==> config.mk <==
export PLATFORM = ihp-sg13g2
export DESIGN_NAME = dual_stream_tx_flat
export DESIGN_NICKNAME = d
export VERILOG_FILES = /design/src/rtl/dst_pkg.sv /design/src/rtl/dual_stream_tx_if.sv /design/src/rtl/dst_chan_engine.sv /design/src/rtl/dual_stream_tx.sv /design/src/flat_wrapper.sv
export SDC_FILE = /design/constraint.sdc
export NUM_CORES = 1
export LEC_CHECK = 0
export BUFFER_PORTS_ARGS = -buffer_cell sg13g2_buf_2
export CAP_MARGIN = 25
export CORE_MARGIN = 20
export CORE_UTILIZATION = 25
export CTS_CLUSTER_SIZE = 8
export DETAILED_ROUTE_END_ITERATION = 10
export SLEW_MARGIN = 0
export SYNTH_ARGS = -nofsm -noshare
export SYNTH_HDL_FRONTEND = slang
export SYNTH_HIERARCHICAL = 1
export SYNTH_SLANG_ARGS = --single-unit
==> constraint.sdc <==
create_clock -name clk -period 2.82 [get_ports clk]
set_clock_uncertainty 0.2 [all_clocks]
set_input_delay 0.282 -clock clk [delete_from_list [all_inputs] [get_ports clk]]
set_output_delay 0.282 -clock clk [all_outputs]
set_load 0.02 [all_outputs]
==> src/rtl/dst_pkg.sv <==
// dst_pkg -- shared definitions for the dual_stream_tx slice.
//   GAP_W           : width of the inter-beat gap counter (GAP range 0..15)
//   MARKER1/MARKER2 : end-of-burst marker bytes for channel 1 / channel 2
//   eng_state_t     : per-channel engine state; S_MARK exists only when
//                     MARKER_INSERT_EN is defined
package dst_pkg;

    localparam int         GAP_W   = 4;
    localparam logic [7:0] MARKER1 = 8'hAA;
    localparam logic [7:0] MARKER2 = 8'h55;

    typedef enum logic [1:0] {
        S_IDLE = 2'd0,
        S_SEND = 2'd1,
`ifdef MARKER_INSERT_EN
        S_GAP  = 2'd2,
        S_MARK = 2'd3
`else
        S_GAP  = 2'd2
`endif
    } eng_state_t;

endpackage

==> src/rtl/dual_stream_tx_if.sv <==
// dual_stream_tx_if -- command port and both beat channels of dual_stream_tx.
//   cmd_valid/cmd_ready/cmd_chan/cmd_start/cmd_len/cmd_incr : command handshake
//   flush                                                   : abort both channels
//   valid1/in1/busy1/done1, valid2/in2/busy2/done2          : channel outputs
// master = command source / beat sink, slave = the transmitter.
interface dual_stream_tx_if;

    logic       cmd_valid;
    logic       cmd_ready;
    logic       cmd_chan;
    logic [7:0] cmd_start;
    logic [7:0] cmd_len;
    logic       cmd_incr;
    logic       flush;
    logic       valid1;
    logic       valid2;
    logic [7:0] in1;
    logic [7:0] in2;
    logic       busy1;
    logic       busy2;
    logic       done1;
    logic       done2;

    modport master (
        output cmd_valid, cmd_chan, cmd_start, cmd_len, cmd_incr, flush,
        input  cmd_ready, valid1, valid2, in1, in2, busy1, busy2, done1, done2
    );

    modport slave (
        input  cmd_valid, cmd_chan, cmd_start, cmd_len, cmd_incr, flush,
        output cmd_ready, valid1, valid2, in1, in2, busy1, busy2, done1, done2
    );

endinterface

==> src/rtl/dst_chan_engine.sv <==
// dst_chan_engine -- one channel burst engine: FSM, beat counter, data generator.
// Parameters: GAP (idle cycles between beats, 0..15), MARKER (end marker byte).
// Ports:
//   clk, reset_n : clock, asynchronous active-low reset
//   i_flush      : abort to IDLE on the next edge without a done pulse
//   i_accept     : command accepted this cycle (only meaningful in IDLE)
//   i_start/i_len/i_incr : first byte, beat count (0 = 256), increment mode
//   o_valid/o_data : beat strobe and data (data holds while valid is low)
//   o_busy/o_done  : engine not IDLE / one-cycle burst-complete pulse
// Optional feature macro: MARKER_INSERT_EN appends a MARKER beat to every burst.
module dst_chan_engine
    import dst_pkg::*;
#(
    parameter int         GAP    = 0,
    parameter logic [7:0] MARKER = 8'h00
) (
    input  logic       clk,
    input  logic       reset_n,
    input  logic       i_flush,
    input  logic       i_accept,
    input  logic [7:0] i_start,
    input  logic [7:0] i_len,
    input  logic       i_incr,
    output logic       o_valid,
    output logic [7:0] o_data,
    output logic       o_busy,
    output logic       o_done
);

    localparam logic [GAP_W-1:0] GAP_M1 = (GAP > 0) ? GAP_W'(GAP - 1) : '0;

    eng_state_t       r_state, w_state;
    logic [7:0]       r_data,  w_data;
    logic [8:0]       r_left,  w_left;   // beats still to send, 1..256
    logic [GAP_W-1:0] r_gcnt,  w_gcnt;
    logic             r_incr,  w_incr;
    logic             r_done,  w_done;

    always_ff @(posedge clk or negedge reset_n) begin
        if (!reset_n) begin
            r_state <= S_IDLE;
            r_data  <= '0;
            r_left  <= '0;
            r_gcnt  <= '0;
            r_incr  <= 1'b0;
            r_done  <= 1'b0;
        end else begin
            r_state <= w_state;
            r_data  <= w_data;
            r_left  <= w_left;
            r_gcnt  <= w_gcnt;
            r_incr  <= w_incr;
            r_done  <= w_done;
        end
    end

    // r_data always holds the byte on the wire; it only changes on the edge
    // that enters SEND or MARK, so it is stable whenever valid is low.
    always_comb begin
        w_state = r_state;
        w_data  = r_data;
        w_left  = r_left;
        w_gcnt  = r_gcnt;
        w_incr  = r_incr;
        w_done  = 1'b0;
        if (i_flush) begin
            w_state = S_IDLE;
        end else begin
            case (r_state)
                S_IDLE: begin
                    if (i_accept) begin
                        w_state = S_SEND;
                        w_data  = i_start;
                        w_left  = (i_len == 8'd0) ? 9'd256 : {1'b0, i_len};
                        w_incr  = i_incr;
                    end
                end
                S_SEND: begin
                    w_left = r_left - 9'd1;
                    if (r_left == 9'd1) begin
`ifdef MARKER_INSERT_EN
                        // r_left reaches 0 here; GAP uses that to pick MARK next
                        if (GAP > 0) begin
                            w_state = S_GAP;
                            w_gcnt  = GAP_M1;
                        end else begin
                            w_state = S_MARK;
                            w_data  = MARKER;
                        end
`else
                        w_state = S_IDLE;
                        w_done  = 1'b1;
`endif
                    end else if (GAP > 0) begin
                        w_state = S_GAP;
                        w_gcnt  = GAP_M1;
                    end else begin
                        w_data = r_data + {7'd0, r_incr};
                    end
                end
                S_GAP: begin
                    if (r_gcnt == '0) begin
`ifdef MARKER_INSERT_EN
                        if (r_left == 9'd0) begin
                            w_state = S_MARK;
                            w_data  = MARKER;
                        end else begin
                            w_state = S_SEND;
                            w_data  = r_data + {7'd0, r_incr};
                        end
`else
                        w_state = S_SEND;
                        w_data  = r_data + {7'd0, r_incr};
`endif
                    end else begin
                        w_gcnt = r_gcnt - 1'b1;
                    end
                end
`ifdef MARKER_INSERT_EN
                S_MARK: begin
                    w_state = S_IDLE;
                    w_done  = 1'b1;
                end
`endif
                default: w_state = S_IDLE;
            endcase
        end
    end

`ifdef MARKER_INSERT_EN
    assign o_valid = (r_state == S_SEND) || (r_state == S_MARK);
`else
    assign o_valid = (r_state == S_SEND);
    // marker byte has no consumer when the marker beat is compiled out
    logic w_unused_marker;
    assign w_unused_marker = ^MARKER;
`endif
    assign o_data = r_data;
    assign o_busy = (r_state != S_IDLE);
    assign o_done = r_done;

endmodule

==> src/rtl/dual_stream_tx.sv <==
// dual_stream_tx -- two independent burst transmitters behind one command port.
// Parameter: GAP (idle cycles between beats on a channel, 0..15).
// Ports:
//   clk     : clock
//   reset_n : asynchronous active-low reset
//   bus     : dual_stream_tx_if.slave (command handshake, flush, per-channel
//             valid/in/busy/done)
// Optional feature macro: MARKER_INSERT_EN ends every burst with a marker beat
// (channel 1: MARKER1, channel 2: MARKER2).
module dual_stream_tx
    import dst_pkg::*;
#(
    parameter int GAP = 0
) (
    input  logic                   clk,
    input  logic                   reset_n,
    dual_stream_tx_if.slave        bus
);

    logic w_acc1;
    logic w_acc2;

    // flush blocks acceptance, so it wins over a simultaneous command
    assign bus.cmd_ready = !bus.flush && (bus.cmd_chan ? !bus.busy2 : !bus.busy1);
    assign w_acc1 = bus.cmd_valid && bus.cmd_ready && !bus.cmd_chan;
    assign w_acc2 = bus.cmd_valid && bus.cmd_ready &&  bus.cmd_chan;

    dst_chan_engine #(.GAP(GAP), .MARKER(MARKER1)) u_chan1 (
        .clk      (clk),
        .reset_n  (reset_n),
        .i_flush  (bus.flush),
        .i_accept (w_acc1),
        .i_start  (bus.cmd_start),
        .i_len    (bus.cmd_len),
        .i_incr   (bus.cmd_incr),
        .o_valid  (bus.valid1),
        .o_data   (bus.in1),
        .o_busy   (bus.busy1),
        .o_done   (bus.done1)
    );

    dst_chan_engine #(.GAP(GAP), .MARKER(MARKER2)) u_chan2 (
        .clk      (clk),
        .reset_n  (reset_n),
        .i_flush  (bus.flush),
        .i_accept (w_acc2),
        .i_start  (bus.cmd_start),
        .i_len    (bus.cmd_len),
        .i_incr   (bus.cmd_incr),
        .o_valid  (bus.valid2),
        .o_data   (bus.in2),
        .o_busy   (bus.busy2),
        .o_done   (bus.done2)
    );

endmodule

==> src/flat_wrapper.sv <==
// flat-port wrapper written by rule: the top's interface ports become plain ports
module dual_stream_tx_flat import dst_pkg::*;
#(
    parameter int GAP = 0
)
  (clk, reset_n, bus_cmd_valid, bus_cmd_chan, bus_cmd_start, bus_cmd_len, bus_cmd_incr, bus_flush, bus_cmd_ready, bus_valid1, bus_valid2, bus_in1, bus_in2, bus_busy1, bus_busy2, bus_done1, bus_done2);
  dual_stream_tx_if bus_i ();
  input  logic clk;
  input  logic reset_n;
  input wire logic [$bits(bus_i.cmd_valid)-1:0] bus_cmd_valid;
  input wire logic [$bits(bus_i.cmd_chan)-1:0] bus_cmd_chan;
  input wire logic [$bits(bus_i.cmd_start)-1:0] bus_cmd_start;
  input wire logic [$bits(bus_i.cmd_len)-1:0] bus_cmd_len;
  input wire logic [$bits(bus_i.cmd_incr)-1:0] bus_cmd_incr;
  input wire logic [$bits(bus_i.flush)-1:0] bus_flush;
  output wire logic [$bits(bus_i.cmd_ready)-1:0] bus_cmd_ready;
  output wire logic [$bits(bus_i.valid1)-1:0] bus_valid1;
  output wire logic [$bits(bus_i.valid2)-1:0] bus_valid2;
  output wire logic [$bits(bus_i.in1)-1:0] bus_in1;
  output wire logic [$bits(bus_i.in2)-1:0] bus_in2;
  output wire logic [$bits(bus_i.busy1)-1:0] bus_busy1;
  output wire logic [$bits(bus_i.busy2)-1:0] bus_busy2;
  output wire logic [$bits(bus_i.done1)-1:0] bus_done1;
  output wire logic [$bits(bus_i.done2)-1:0] bus_done2;
  assign bus_i.cmd_valid = bus_cmd_valid;
  assign bus_i.cmd_chan = bus_cmd_chan;
  assign bus_i.cmd_start = bus_cmd_start;
  assign bus_i.cmd_len = bus_cmd_len;
  assign bus_i.cmd_incr = bus_cmd_incr;
  assign bus_i.flush = bus_flush;
  assign bus_cmd_ready = bus_i.cmd_ready;
  assign bus_valid1 = bus_i.valid1;
  assign bus_valid2 = bus_i.valid2;
  assign bus_in1 = bus_i.in1;
  assign bus_in2 = bus_i.in2;
  assign bus_busy1 = bus_i.busy1;
  assign bus_busy2 = bus_i.busy2;
  assign bus_done1 = bus_i.done1;
  assign bus_done2 = bus_i.done2;
  dual_stream_tx #(.GAP(GAP)) u_core (.clk(clk), .reset_n(reset_n), .bus(bus_i));
endmodule
==> results of run 1 <==
[kinds of logic after synthesis]
logic type | count (synthesis) | synth area share (%)
mux | 7 | 2.66
simple gates | 151 | 31.9
flops | 40 | 41.1
compound gates | 78 | 17.0
buf+inv | 45 | 7.30
[layout make-up]
class / instances / share of cell area (%)
inverters: 22 / 2.27
clock buffers: 9 / 2.48
flip-flops and latches: 40 / 37.2
repair buffers: 72 / 11.4
multi-input cells: 236 / 46.7
[metal layers]
metal   vias to the layer above  wire length [um]
Metal2                     1195              5530
Metal5                        -                 0
Metal4                        0               506
Metal3                       79              5070
Metal1                     1318                 -
[worst max path at each step]
stage	to	cells after the start	start
6_report	u_core/u_chan2/o_data[3]	6	u_core/u_chan2/r_state[0]
5_1_grt	u_core/u_chan2/o_data[3]	8	u_core/u_chan2/r_state[0]
4_1_cts	u_core/u_chan2/o_data[3]	8	u_core/u_chan2/r_state[0]
3_5_place_dp	u_core/u_chan1/o_data[4]	8	bus_flush
3_3_place_gp	u_core/u_chan1/o_data[4]	8	bus_flush
2_1_floorplan	u_core/u_chan2/r_left[7]	7	bus_flush
[worst reg2reg max path, delay by kind of cell (launching register included)]
family / cells / stage delay (ns)
and+or+nand+nor: 3 / 0.71
buffers and inverters: 2 / 0.39
AOI/OAI and AO/OA: 1 / 0.11
DFF: 1 / 0.20
[stage by stage]
step / util [%] / cells / power, W
final: 28.9 / 379 / 0.00177
after global routing: 28.9 / 379 / 0.00187
after CTS: 28.9 / 379 / 0.00179
after detailed placement: 28.2 / 370 / 0.00153
after global placement: 28.2 / 370 / 0.00152
after floorplan: - / 321 / 0.00137
[flip-flops by register name, summed over array words and instances, names as in the netlist]
signal	flops
u_core/u_chan1/r_left	9
u_core/u_chan2/r_left	9
u_core/u_chan1/o_data	8
u_core/u_chan2/o_data	8
u_core/u_chan1/o_done	1
u_core/u_chan1/r_incr	1
u_core/u_chan1/r_state	1
u_core/u_chan2/o_done	1
u_core/u_chan2/r_incr	1
u_core/u_chan2/r_state	1
[layout by cell type, fill, tap and decap left out, drive strengths merged]
| cell type | n |
|---|---|
| a21o | 7 |
| a21oi | 15 |
| a221oi | 8 |
| a22oi | 20 |
| and2 | 8 |
| and3 | 1 |
| and4 | 5 |
| buf | 81 |
| dfrbpq | 40 |
| inv | 22 |
| mux2 | 7 |
| nand2 | 16 |
| nand2b | 8 |
| nand3 | 24 |
| nand3b | 4 |
| nand4 | 9 |
| nor2 | 17 |
| nor2b | 8 |
| nor3 | 18 |
| nor4 | 16 |
| o21ai | 28 |
| or2 | 11 |
| or3 | 2 |
| or4 | 4 |
[report_power, final]
group | internal [W] | switching [W] | total (W)
clock network | 0.000117 | 0.000132 | 0.000250
registers | 0.000969 | 0.000133 | 0.00110
logic | 0.000181 | 0.000241 | 0.000422
total | 0.00127 | 0.000506 | 0.00177
==> run summary, run 1 <==
• cell accounting for the most synthesized area: dfrbpq_1
• leakage: 827 nW
• CP Buf/Inv Count: 2
• layout overhead on the synthesized area: 10.6%
• Post-Synthesis Cells: 321
• number of filler cells placed in the layout: 1253
• DR vias/cell: 6.84
• floorplan die width: 178 um
• max-cap check violation count: 0
• number of warning messages in the yosys log: 6
• Initial Util: 26.2%
• post-detailed-placement half-perimeter wirelength: 8.79 mm
• number of synthesized register bits: 40
• number of max-slew violations in the final report: 0
• final number of hold-violating endpoints: 0
• GRT Metal2 Usage: 12.3%
• worst rel slew slack: 85.1%
• full die area: 31700 um^2
• Routed wire per std cell: 29.3 um
• Setup-failing EPs final: 0
• maximum number of buffers from clock root to sink: 2
• family with the most delay on the worst path: simple AND/OR/NAND/NOR gates
• number of max-fanout violations in the final report: 0
• GRT Util Overall: 4.85%
• DRT antenna net count: 0
• highest-utilization routing layer at the global route stage: Metal2
• fraction of Metal4 tracks used by global routing: 0.0576%
• number of distinct library cell variants in the gate-level netlist after synthesis: 31
• maximum fanout encountered on the critical timing path: 8
• total global routing overflow: 0
• Crit path required time: 2.71 ns
• result of the run: finished clean
• Commonest cells post-synth: dfrbpq_1 (40), o21ai_1 (28), nand3_1 (24), inv_1 (22), a22oi_1 (20)
• post-layout min period: 1.75 ns
• type of origin of the critical path: flip-flop
• delay of the slowest critical-path stage: 0.36 ns
• die boundary height: 178 um
• Top Ports: 45
• global-route wire length before repair: 17.3 mm
• maximum vdd ir drop: 2.28 mV
• quantity of gates resized following cts: 0
• H-tree levels: 3
• Critical Path Slowest Stage Cell: nand4_1
• number of buffers inserted during clock tree synthesis: 9
• cell area after placement: 5140 um^2
• largest net degree at the start of global routing: 9
• global-route track usage on Metal3: 7.60%
• initial antenna violation count: 0
• DRT iter0 DRCs: 90
• Syn Area/Cell: 14.9 um^2
• net count after synthesis: 343
• footprint of the multi-input gates: 2460 um^2
• Synth Cell Area: 4770 um^2
• maximum operating frequency: 572 MHz
• most frequent CP cell: buf_1
• post-synthesis sequential area ratio: 41.1%
• top cells by area, synth: dfrbpq_1 (41%), o21ai_1 (5.3%), nand3_1 (4.6%), a22oi_1 (4.5%), nor3_1 (3.0%)
• worst-case setup margin in the final layout: 1.07 ns
• Data arrival, critical path: 1.64 ns
• fin crit share: 62.0%
• Hold Buf Count CTS: 0
• power per unit of standard cell area: 336 nW/um^2
• detailed-route via count: 2592
• setup slack on the worst flop-to-flop path: 1.07 ns
• Reg-to-Reg End: u_core/u_chan2/o_data[3]
• storage element area: 1960 um^2
• Inserted Diodes: 0
• worst-skew pair later-pin latency: 0.23 ns
• top cell type's share of synthesized area: 41.1%
• count of input and output buffers: 44
• number of global-route vias before repair: 2542
• number of search-and-repair iterations in the first detailed-routing pass: 4
• CP Class: reg2reg
• dominant register cell in the synthesized netlist: dfrbpq_1
• sequence of cells on the critical path: buf_1 > nor2b_1 > nand4_1 > buf_1 > and2_1 > a22oi_1
• FF-to-FF path depth: 6
• unrepaired setup endpoints after global routing: false
• Reg-to-Reg Start: u_core/u_chan2/r_state[0]
• number of tap cells added at floorplan: 0
• routability congestion estimate: 0.485
• core outline area: 18200 um^2
• worst hold path endpoint: u_core/u_chan2/o_done
• CTS tree: built
• total number of placement rows: 35
• Min-Delay Path Depth: 2
• fraction of layout instances using a drive strength above 1: 17.2%
• class of the most critical hold timing path: in2reg
• buffer cell driving the clock tree root: buf_4
• DP Worst Slack: 1.00 ns
• Crit. End Element: flip-flop
• # clock sinks: 40
• hold path start: bus_flush
• Hold Worst Slack: 0.0316 ns
• Worst Tran Pin Value: 0.374 ns
• count of nets after finishing: 403
• aggregate negative setup slack: 0 ns
• number of buffers inserted by post-CTS setup repair: 0
• clk slew on worst S/H paths: 0.04 ns
• Final Routed Wirelength: 11.1 mm
• most common cell in the synthesized netlist: dfrbpq_1
• # DRC: 0
• Final Cell Area: 5270 um^2
No activity file was read; power rests on OpenSTA's default activity.
==> run 2, diff against run 1 <==
- clock period: 2.82 -> 1.4 ns (I/O delays scaled with it)
==> run summary, run 2 (synthesis gave the netlist of run 1 again) <==
• total net switching power: 0.00104 W, +110%
• CP Class: reg2reg
• total number of placement rows: 35, unchanged
• fraction of layout instances using a drive strength above 1: 19.9%, +2.7 points
• count of input and output buffers: 44, unchanged
• worst-case setup margin in the final layout: 0.0651 ns, -1.01 ns
• initial antenna violation count: 0, unchanged
• Crit. End Element: flip-flop
• most frequent cells in the layout: buf_2 (56), buf_1 (42), dfrbpq_1 (39), o21ai_1 (28), nand3_1 (24)
• delay of the slowest critical-path stage: 0.24 ns, -0.12 ns
• Pint: 0.00261 W, +110%
• core outline area: 18200 um^2, unchanged
• Initial Util: 26.2%, unchanged
• Worst Tran Pin Value: 0.275 ns, -0.0986 ns
• GRT Util Overall: 5.01%, +0.16 points
• result of the run: finished clean
• global-route wire length before repair: 18.2 mm, +5.4%
• worst rel slew slack: 89.0%, +3.9 points
• number of tap cells added at floorplan: 0, unchanged
• switching share of power: 28.5%, -0.042 points
• total Metal4 wirelength after detailed routing: 369 um, -27%
• maximum operating frequency: 749 MHz, +31%
• number of global-route vias before repair: 2773, +9.1%
• DRT iter0 DRCs: 137, +52%
• Setup crit end: u_core/u_chan1/r_left[8]
• Final Routed Wirelength: 11.6 mm, +4.7%
• overall power after layout: 0.00365 W, +110%
• storage element area: 1960 um^2, about the same
• sum of routed wire segments on Metal2: 6.00 mm, +8.6%
• Setup-failing EPs final: 0, unchanged
• # DRC: 0, unchanged
• number of filler cells placed in the layout: 1250, -0.24%
• detailed-route via count: 2789, +7.6%
• sequence of cells on the critical path: or4_1 > nor4_2 > mux2_1 > a221oi_1
• final number of hold-violating endpoints: 0, unchanged
• launching element of the worst setup path: u_core/u_chan1/r_left[3]
• H-tree levels: 3, unchanged
• post-detailed-placement half-perimeter wirelength: 9.18 mm, +4.5%
• DR vias/cell: 6.59, -3.6%
• setup slack on the worst flop-to-flop path: 0.07 ns, -1.01 ns
• Top Ports: 45, unchanged
• layout overhead on the synthesized area: 21.6%
• Critical Path Slowest Stage Cell: or4_1
• Reg-to-Reg End: u_core/u_chan1/r_left[8]
• wire length on Metal3: 5.25 mm, +3.4%
• FF-to-FF path depth: 4, -2
• routability congestion estimate: 0.486, +0.14%
• Routed wire per std cell: 27.5 um, -6.2%
• number of search-and-repair iterations in the first detailed-routing pass: 4, unchanged
• full die area: 31700 um^2, unchanged
• number of max-slew violations in the final report: 0, unchanged
• CTS tree: built
• number of buffers inserted during clock tree synthesis: 9, unchanged
• count of nets after finishing: 447, +11%
• Reg-to-Reg Start: u_core/u_chan1/r_left[3]
• leakage: 795 nW, -3.8%
• # clock sinks: 40, unchanged
• Crit path required time: 1.27 ns, -1.44 ns
• fin crit share: 95.4%, +33 points
• post-layout min period: 1.33 ns, -0.415 ns
• die boundary height: 178 um, unchanged
• aggregate negative setup slack: 0 ns, unchanged
• final core utilization: 31.8%, +2.9 points
• max-cap check violation count: 0, unchanged
• power per unit of standard cell area: 629 nW/um^2, +87%
• most common library cell in the layout ignoring fill and taps: buf_2
• maximum fanout encountered on the critical timing path: 6, -2
• footprint of the multi-input gates: 2470 um^2, +0.52%
• sequential group share of total power: 61.2%, -0.9 points
• type of origin of the critical path: flip-flop
• buffer cell driving the clock tree root: buf_4
• class of the most critical hold timing path: in2reg
• largest registers: u_core/u_chan1/r_left: 9 flops, u_core/u_chan2/r_left: 9 flops
• maximum vdd ir drop: 4.69 mV, +110%
• largest net degree at the start of global routing: 9, unchanged
• clk slew on worst S/H paths: 0.04 ns, about the same
• DRT antenna net count: 0, unchanged
• share of power burned in combinational logic: 25.3%, +1.5 points
• DP Worst Slack: 0.00545 ns, -0.997 ns
• Data arrival, critical path: 1.21 ns, -0.43 ns
• Hold Worst Slack: 0.0182 ns, -0.0134 ns
• Inserted Diodes: 0, unchanged
• number of max-fanout violations in the final report: 0, unchanged
• total global routing overflow: 0, unchanged
• floorplan die width: 178 um, unchanged
• maximum number of buffers from clock root to sink: 2, unchanged
• Clock power frac: 13.4%, -0.7 points
• worst-skew pair later-pin latency: 0.23 ns, about the same
-- run 2: cell types whose count changed in the layout (fill, tap and decap cells not counted), moves of 2 or more --
cell	delta
nor2_1	-2
buf_1	+14
dlygate4sd3_1	+16
nor2_2	+2
buf_2	+12
-- run 2: layout make-up --
| type | instances | area share, % |
|---|---|---|
| Clock buffer | 9 | 2.25 |
| Sequential cell | 40 | 33.8 |
| Timing Repair Buffer | 116 | 19.2 |
| Inverter | 22 | 2.07 |
| Multi-Input combinational cell | 236 | 42.7 |
-- run 2: how the worst min path moves through the flow --
stage / startpoint / endpoint / slack [ns] / depth (start not counted)
global placement: u_core/u_chan1/o_data[6] / u_core/u_chan1/o_data[6] / 0.09 / 2
detailed placement: u_core/u_chan2/o_data[6] / u_core/u_chan2/o_data[6] / 0.10 / 2
floorplan: reset_n / u_core/u_chan1/o_data[0] / 0.04 / 0
CTS: bus_cmd_len[1] / u_core/u_chan1/r_left[8] / 0.01 / 4
finish: bus_cmd_len[1] / u_core/u_chan1/r_left[8] / 0.02 / 4
global route: bus_cmd_start[4] / u_core/u_chan2/o_data[4] / 0.008 / 4
-- run 2: metrics by stage --
stage	instance area, um^2	cells
after floorplan	4770	321
after detailed placement	5330	394
final	5800	423
after global routing	5800	423
after global placement	5330	394
after CTS	5730	419
-- run 2: worst max-delay path, delay by kind of cell (launching register included) --
family,cells,cell delay [ns]
DFF,1,0.23
AOI/OAI and AO/OA,1,0.18
muxes,1,0.19
and+or+nand+nor,2,0.38
-- run 2: power groups by stage --
| stage | logic (W) | clock network [W] | registers, W |
|---|---|---|---|
| after CTS | 0.000922 | 0.000503 | 0.00223 |
| after floorplan | 0.000507 | 0 | 0.00224 |
| final | 0.000923 | 0.000491 | 0.00223 |
| after global routing | 0.00102 | 0.000544 | 0.00227 |
| after detailed placement | 0.000884 | 0 | 0.00224 |
| after global placement | 0.000871 | 0 | 0.00222 |
-- run 2: repair_timing --
item                       4_1_cts  5_1_grt
setup endpoints to repair        6       27
setup buffers                    0        4
hold buffers                    16        0
hold endpoints to repair        30        0
gates resized for setup          3       12
pin swaps                        0        3
-- run 2: layer usage --
metal   track usage, %  vias up  part of all wire, %
Metal5               0        -                0.060
Metal2            12.4     1297                   52
Metal1               -     1414                    -
Metal3            8.02       76                   45
Metal4           0.173        2                  3.2
==> run 3, diff against run 2 <==
==> constraint.sdc (replaced) <==
create_clock -name clk -period 1.4 [get_ports clk]
set_clock_uncertainty 0.2 [all_clocks]
set_input_delay 0.14 -clock clk [delete_from_list [all_inputs] [get_ports clk]]
set_output_delay 0.14 -clock clk [all_outputs]
set_load 0.005 [all_outputs]
==> run summary, run 3 (synthesis gave the netlist of run 1 again) <==
• Reg-to-Reg Start: u_core/u_chan2/r_state[0]
• core outline area: 18200 um^2, unchanged
• number of buffers inserted during clock tree synthesis: 9, unchanged
• sequence of cells on the critical path: nand2b_1 > nor2_1 > nor2_2 > nor2_2 > buf_1 > nand3_1 > a22oi_1
• detailed-route via count: 2836, +1.7%
• DRT iter0 DRCs: 141, +2.9%
• max-cap check violation count: 0, unchanged
• Crit. End Element: flip-flop
• # clock sinks: 40, unchanged
• initial antenna violation count: 0, unchanged
• most common library cell in the layout ignoring fill and taps: buf_2
• number of tap cells added at floorplan: 0, unchanged
• layout overhead on the synthesized area: 21.3%
• maximum number of buffers from clock root to sink: 2, unchanged
• buffer cell driving the clock tree root: buf_4
• CTS tree: built
• class of the most critical hold timing path: in2reg
• final standard cell count with taps included and fillers excluded: 423, unchanged
• number of max-slew violations in the final report: 0, unchanged
• total global routing overflow: 0, unchanged
• Routed wire per std cell: 27.6 um, +0.26%
• DRT antenna net count: 0, unchanged
• delay of the slowest critical-path stage: 0.18 ns, -0.06 ns
• most frequent CP cell: nor2_2
• routability congestion estimate: 0.486, about the same
• full die area: 31700 um^2, unchanged
• leakage: 798 nW, +0.38%
• Inserted Diodes: 0, unchanged
• result of the run: finished clean
• CP Class: reg2reg
• number of placed instances with taps included: 393, -0.25%
• GRT Util Overall: 4.99%, -0.022 points
• number of global-route vias before repair: 2776, +0.11%
• worst-skew pair later-pin latency: 0.23 ns, about the same
• aggregate negative setup slack: 0 ns, unchanged
• type of origin of the critical path: flip-flop
• clk slew on worst S/H paths: 0.04 ns, about the same
• total number of placement rows: 35, unchanged
• launching element of the worst setup path: u_core/u_chan2/r_state[0]
• Worst Tran Pin Value: 0.294 ns, +0.0187 ns
• number of search-and-repair iterations in the first detailed-routing pass: 4, unchanged
• H-tree levels: 3, unchanged
• Critical Path Slowest Stage Cell: dfrbpq_1
• die boundary height: 178 um, unchanged
• global-route wire length before repair: 17.9 mm, -1.7%
• Setup crit end: u_core/u_chan2/o_data[6]
• largest net degree at the start of global routing: 9, unchanged
• Setup-failing EPs final: 0, unchanged
• largest registers: u_core/u_chan1/r_left: 9 flops, u_core/u_chan2/r_left: 9 flops
• count of nets after finishing: 447, unchanged
• final number of hold-violating endpoints: 0, unchanged
• Final Routed Wirelength: 11.7 mm, +0.26%
• fraction of layout instances using a drive strength above 1: 19.9%, unchanged
• count of input and output buffers: 44, unchanged
• setup slack on the worst flop-to-flop path: 0.06 ns, about the same
• Data arrival, critical path: 1.23 ns, +0.02 ns
• Hold Worst Slack: 0.00834 ns, -0.00989 ns
• Reg-to-Reg End: u_core/u_chan2/o_data[6]
• fin crit share: 95.4%, +0.096 points
• floorplan die width: 178 um, unchanged
• FF-to-FF path depth: 7, +3
• post-layout min period: 1.34 ns, +0.00135 ns
• Crit path required time: 1.29 ns, +0.02 ns
• cell area after placement: 5330 um^2, about the same
• maximum operating frequency: 748 MHz, -0.10%
• Initial Util: 26.2%, unchanged
• Final Cell Area: 5790 um^2, -0.22%
• Top Ports: 45, unchanged
• worst rel slew slack: 88.3%, -0.75 points
• maximum fanout encountered on the critical timing path: 7, +1
• # DRC: 0, unchanged
• maximum vdd ir drop: 5.19 mV, +11%
• post-detailed-placement half-perimeter wirelength: 9.15 mm, -0.29%
• DR vias/cell: 6.70, +1.7%
• number of max-fanout violations in the final report: 0, unchanged
• power per unit of standard cell area: 617 nW/um^2, -1.9%
• most frequent cells in the layout: buf_2 (56), buf_1 (42), dfrbpq_1 (38), o21ai_1 (28), nand3_1 (24)
[run 3: changes by cell type in the layout (fill, tap and decap cells not counted)]
cell	before	now
buf_4	10	11
buf_8	1	0
dfrbpq_1	39	38
dfrbpq_2	1	2
inv_1	22	21
inv_2	0	1
nor2_1	12	13
nor2_2	5	4
nor2b_1	7	8
nor2b_2	1	0
[run 3: worst min-delay path by stage]
stage | start | to | slack [ns] | cells after the start
2_1_floorplan | reset_n | u_core/u_chan1/o_data[0] | 0.04 | 0
3_3_place_gp | u_core/u_chan1/o_data[6] | u_core/u_chan1/o_data[6] | 0.09 | 2
3_5_place_dp | u_core/u_chan2/r_left[8] | u_core/u_chan2/r_left[8] | 0.10 | 1
4_1_cts | bus_cmd_start[4] | u_core/u_chan2/o_data[4] | 0.003 | 4
5_1_grt | bus_cmd_start[4] | u_core/u_chan2/o_data[4] | 0.009 | 4
6_report | bus_cmd_start[4] | u_core/u_chan2/o_data[4] | 0.008 | 4
[run 3: critical path, delay by kind of cell (launching register included)]
family                 cells  cell delay, ns
AOI/OAI and AO/OA          1            0.10
buffers and inverters      1            0.15
DFF                        1            0.18
and+or+nand+nor            5            0.58
[run 3: per-stage QoR]
| step | utilization, % | setup WS, ns | power [W] |
|---|---|---|---|
| final | 31.7 | 0.0637 | 0.00357 |
| after global routing | 31.7 | -0.0229 | 0.00375 |
| after global placement | 29.3 | 0.0334 | 0.00302 |
| after detailed placement | 29.3 | -0.00594 | 0.00305 |
| after floorplan | - | 0.104 | 0.00267 |
| after CTS | 31.4 | 0.0340 | 0.00357 |
[run 3: power breakdown]
group | switching, W | internal [W]
Clock | 0.000262 | 0.000236
Combinational | 0.000430 | 0.000415
Sequential | 0.000271 | 0.00196
Total | 0.000963 | 0.00261
[run 3: per-layer routing]
metal	vias to the layer above	routed length (um)	track usage [%]
Metal1	1410	-	-
Metal4	5	588	0.0720
Metal3	108	5400	8.00
Metal5	-	39	0
Metal2	1313	5630	12.4
[run 3: area by class of cell]
class                           count  area (um^2)
Clock buffer                        9          131
Fill cell                        1243        12400
Inverter                           22          122
Multi-Input combinational cell    236         2470
Sequential cell                    40         1960
Timing Repair Buffer              116         1100
[run 3: repair_timing]
action / CTS / global route
setup buffers: 0 / 5
resized for setup: 2 / 9
pin swaps: 0 / 2
hold buffers: 16 / 0
setup endpoints to repair: 2 / 24
hold endpoints to repair: 29 / 0
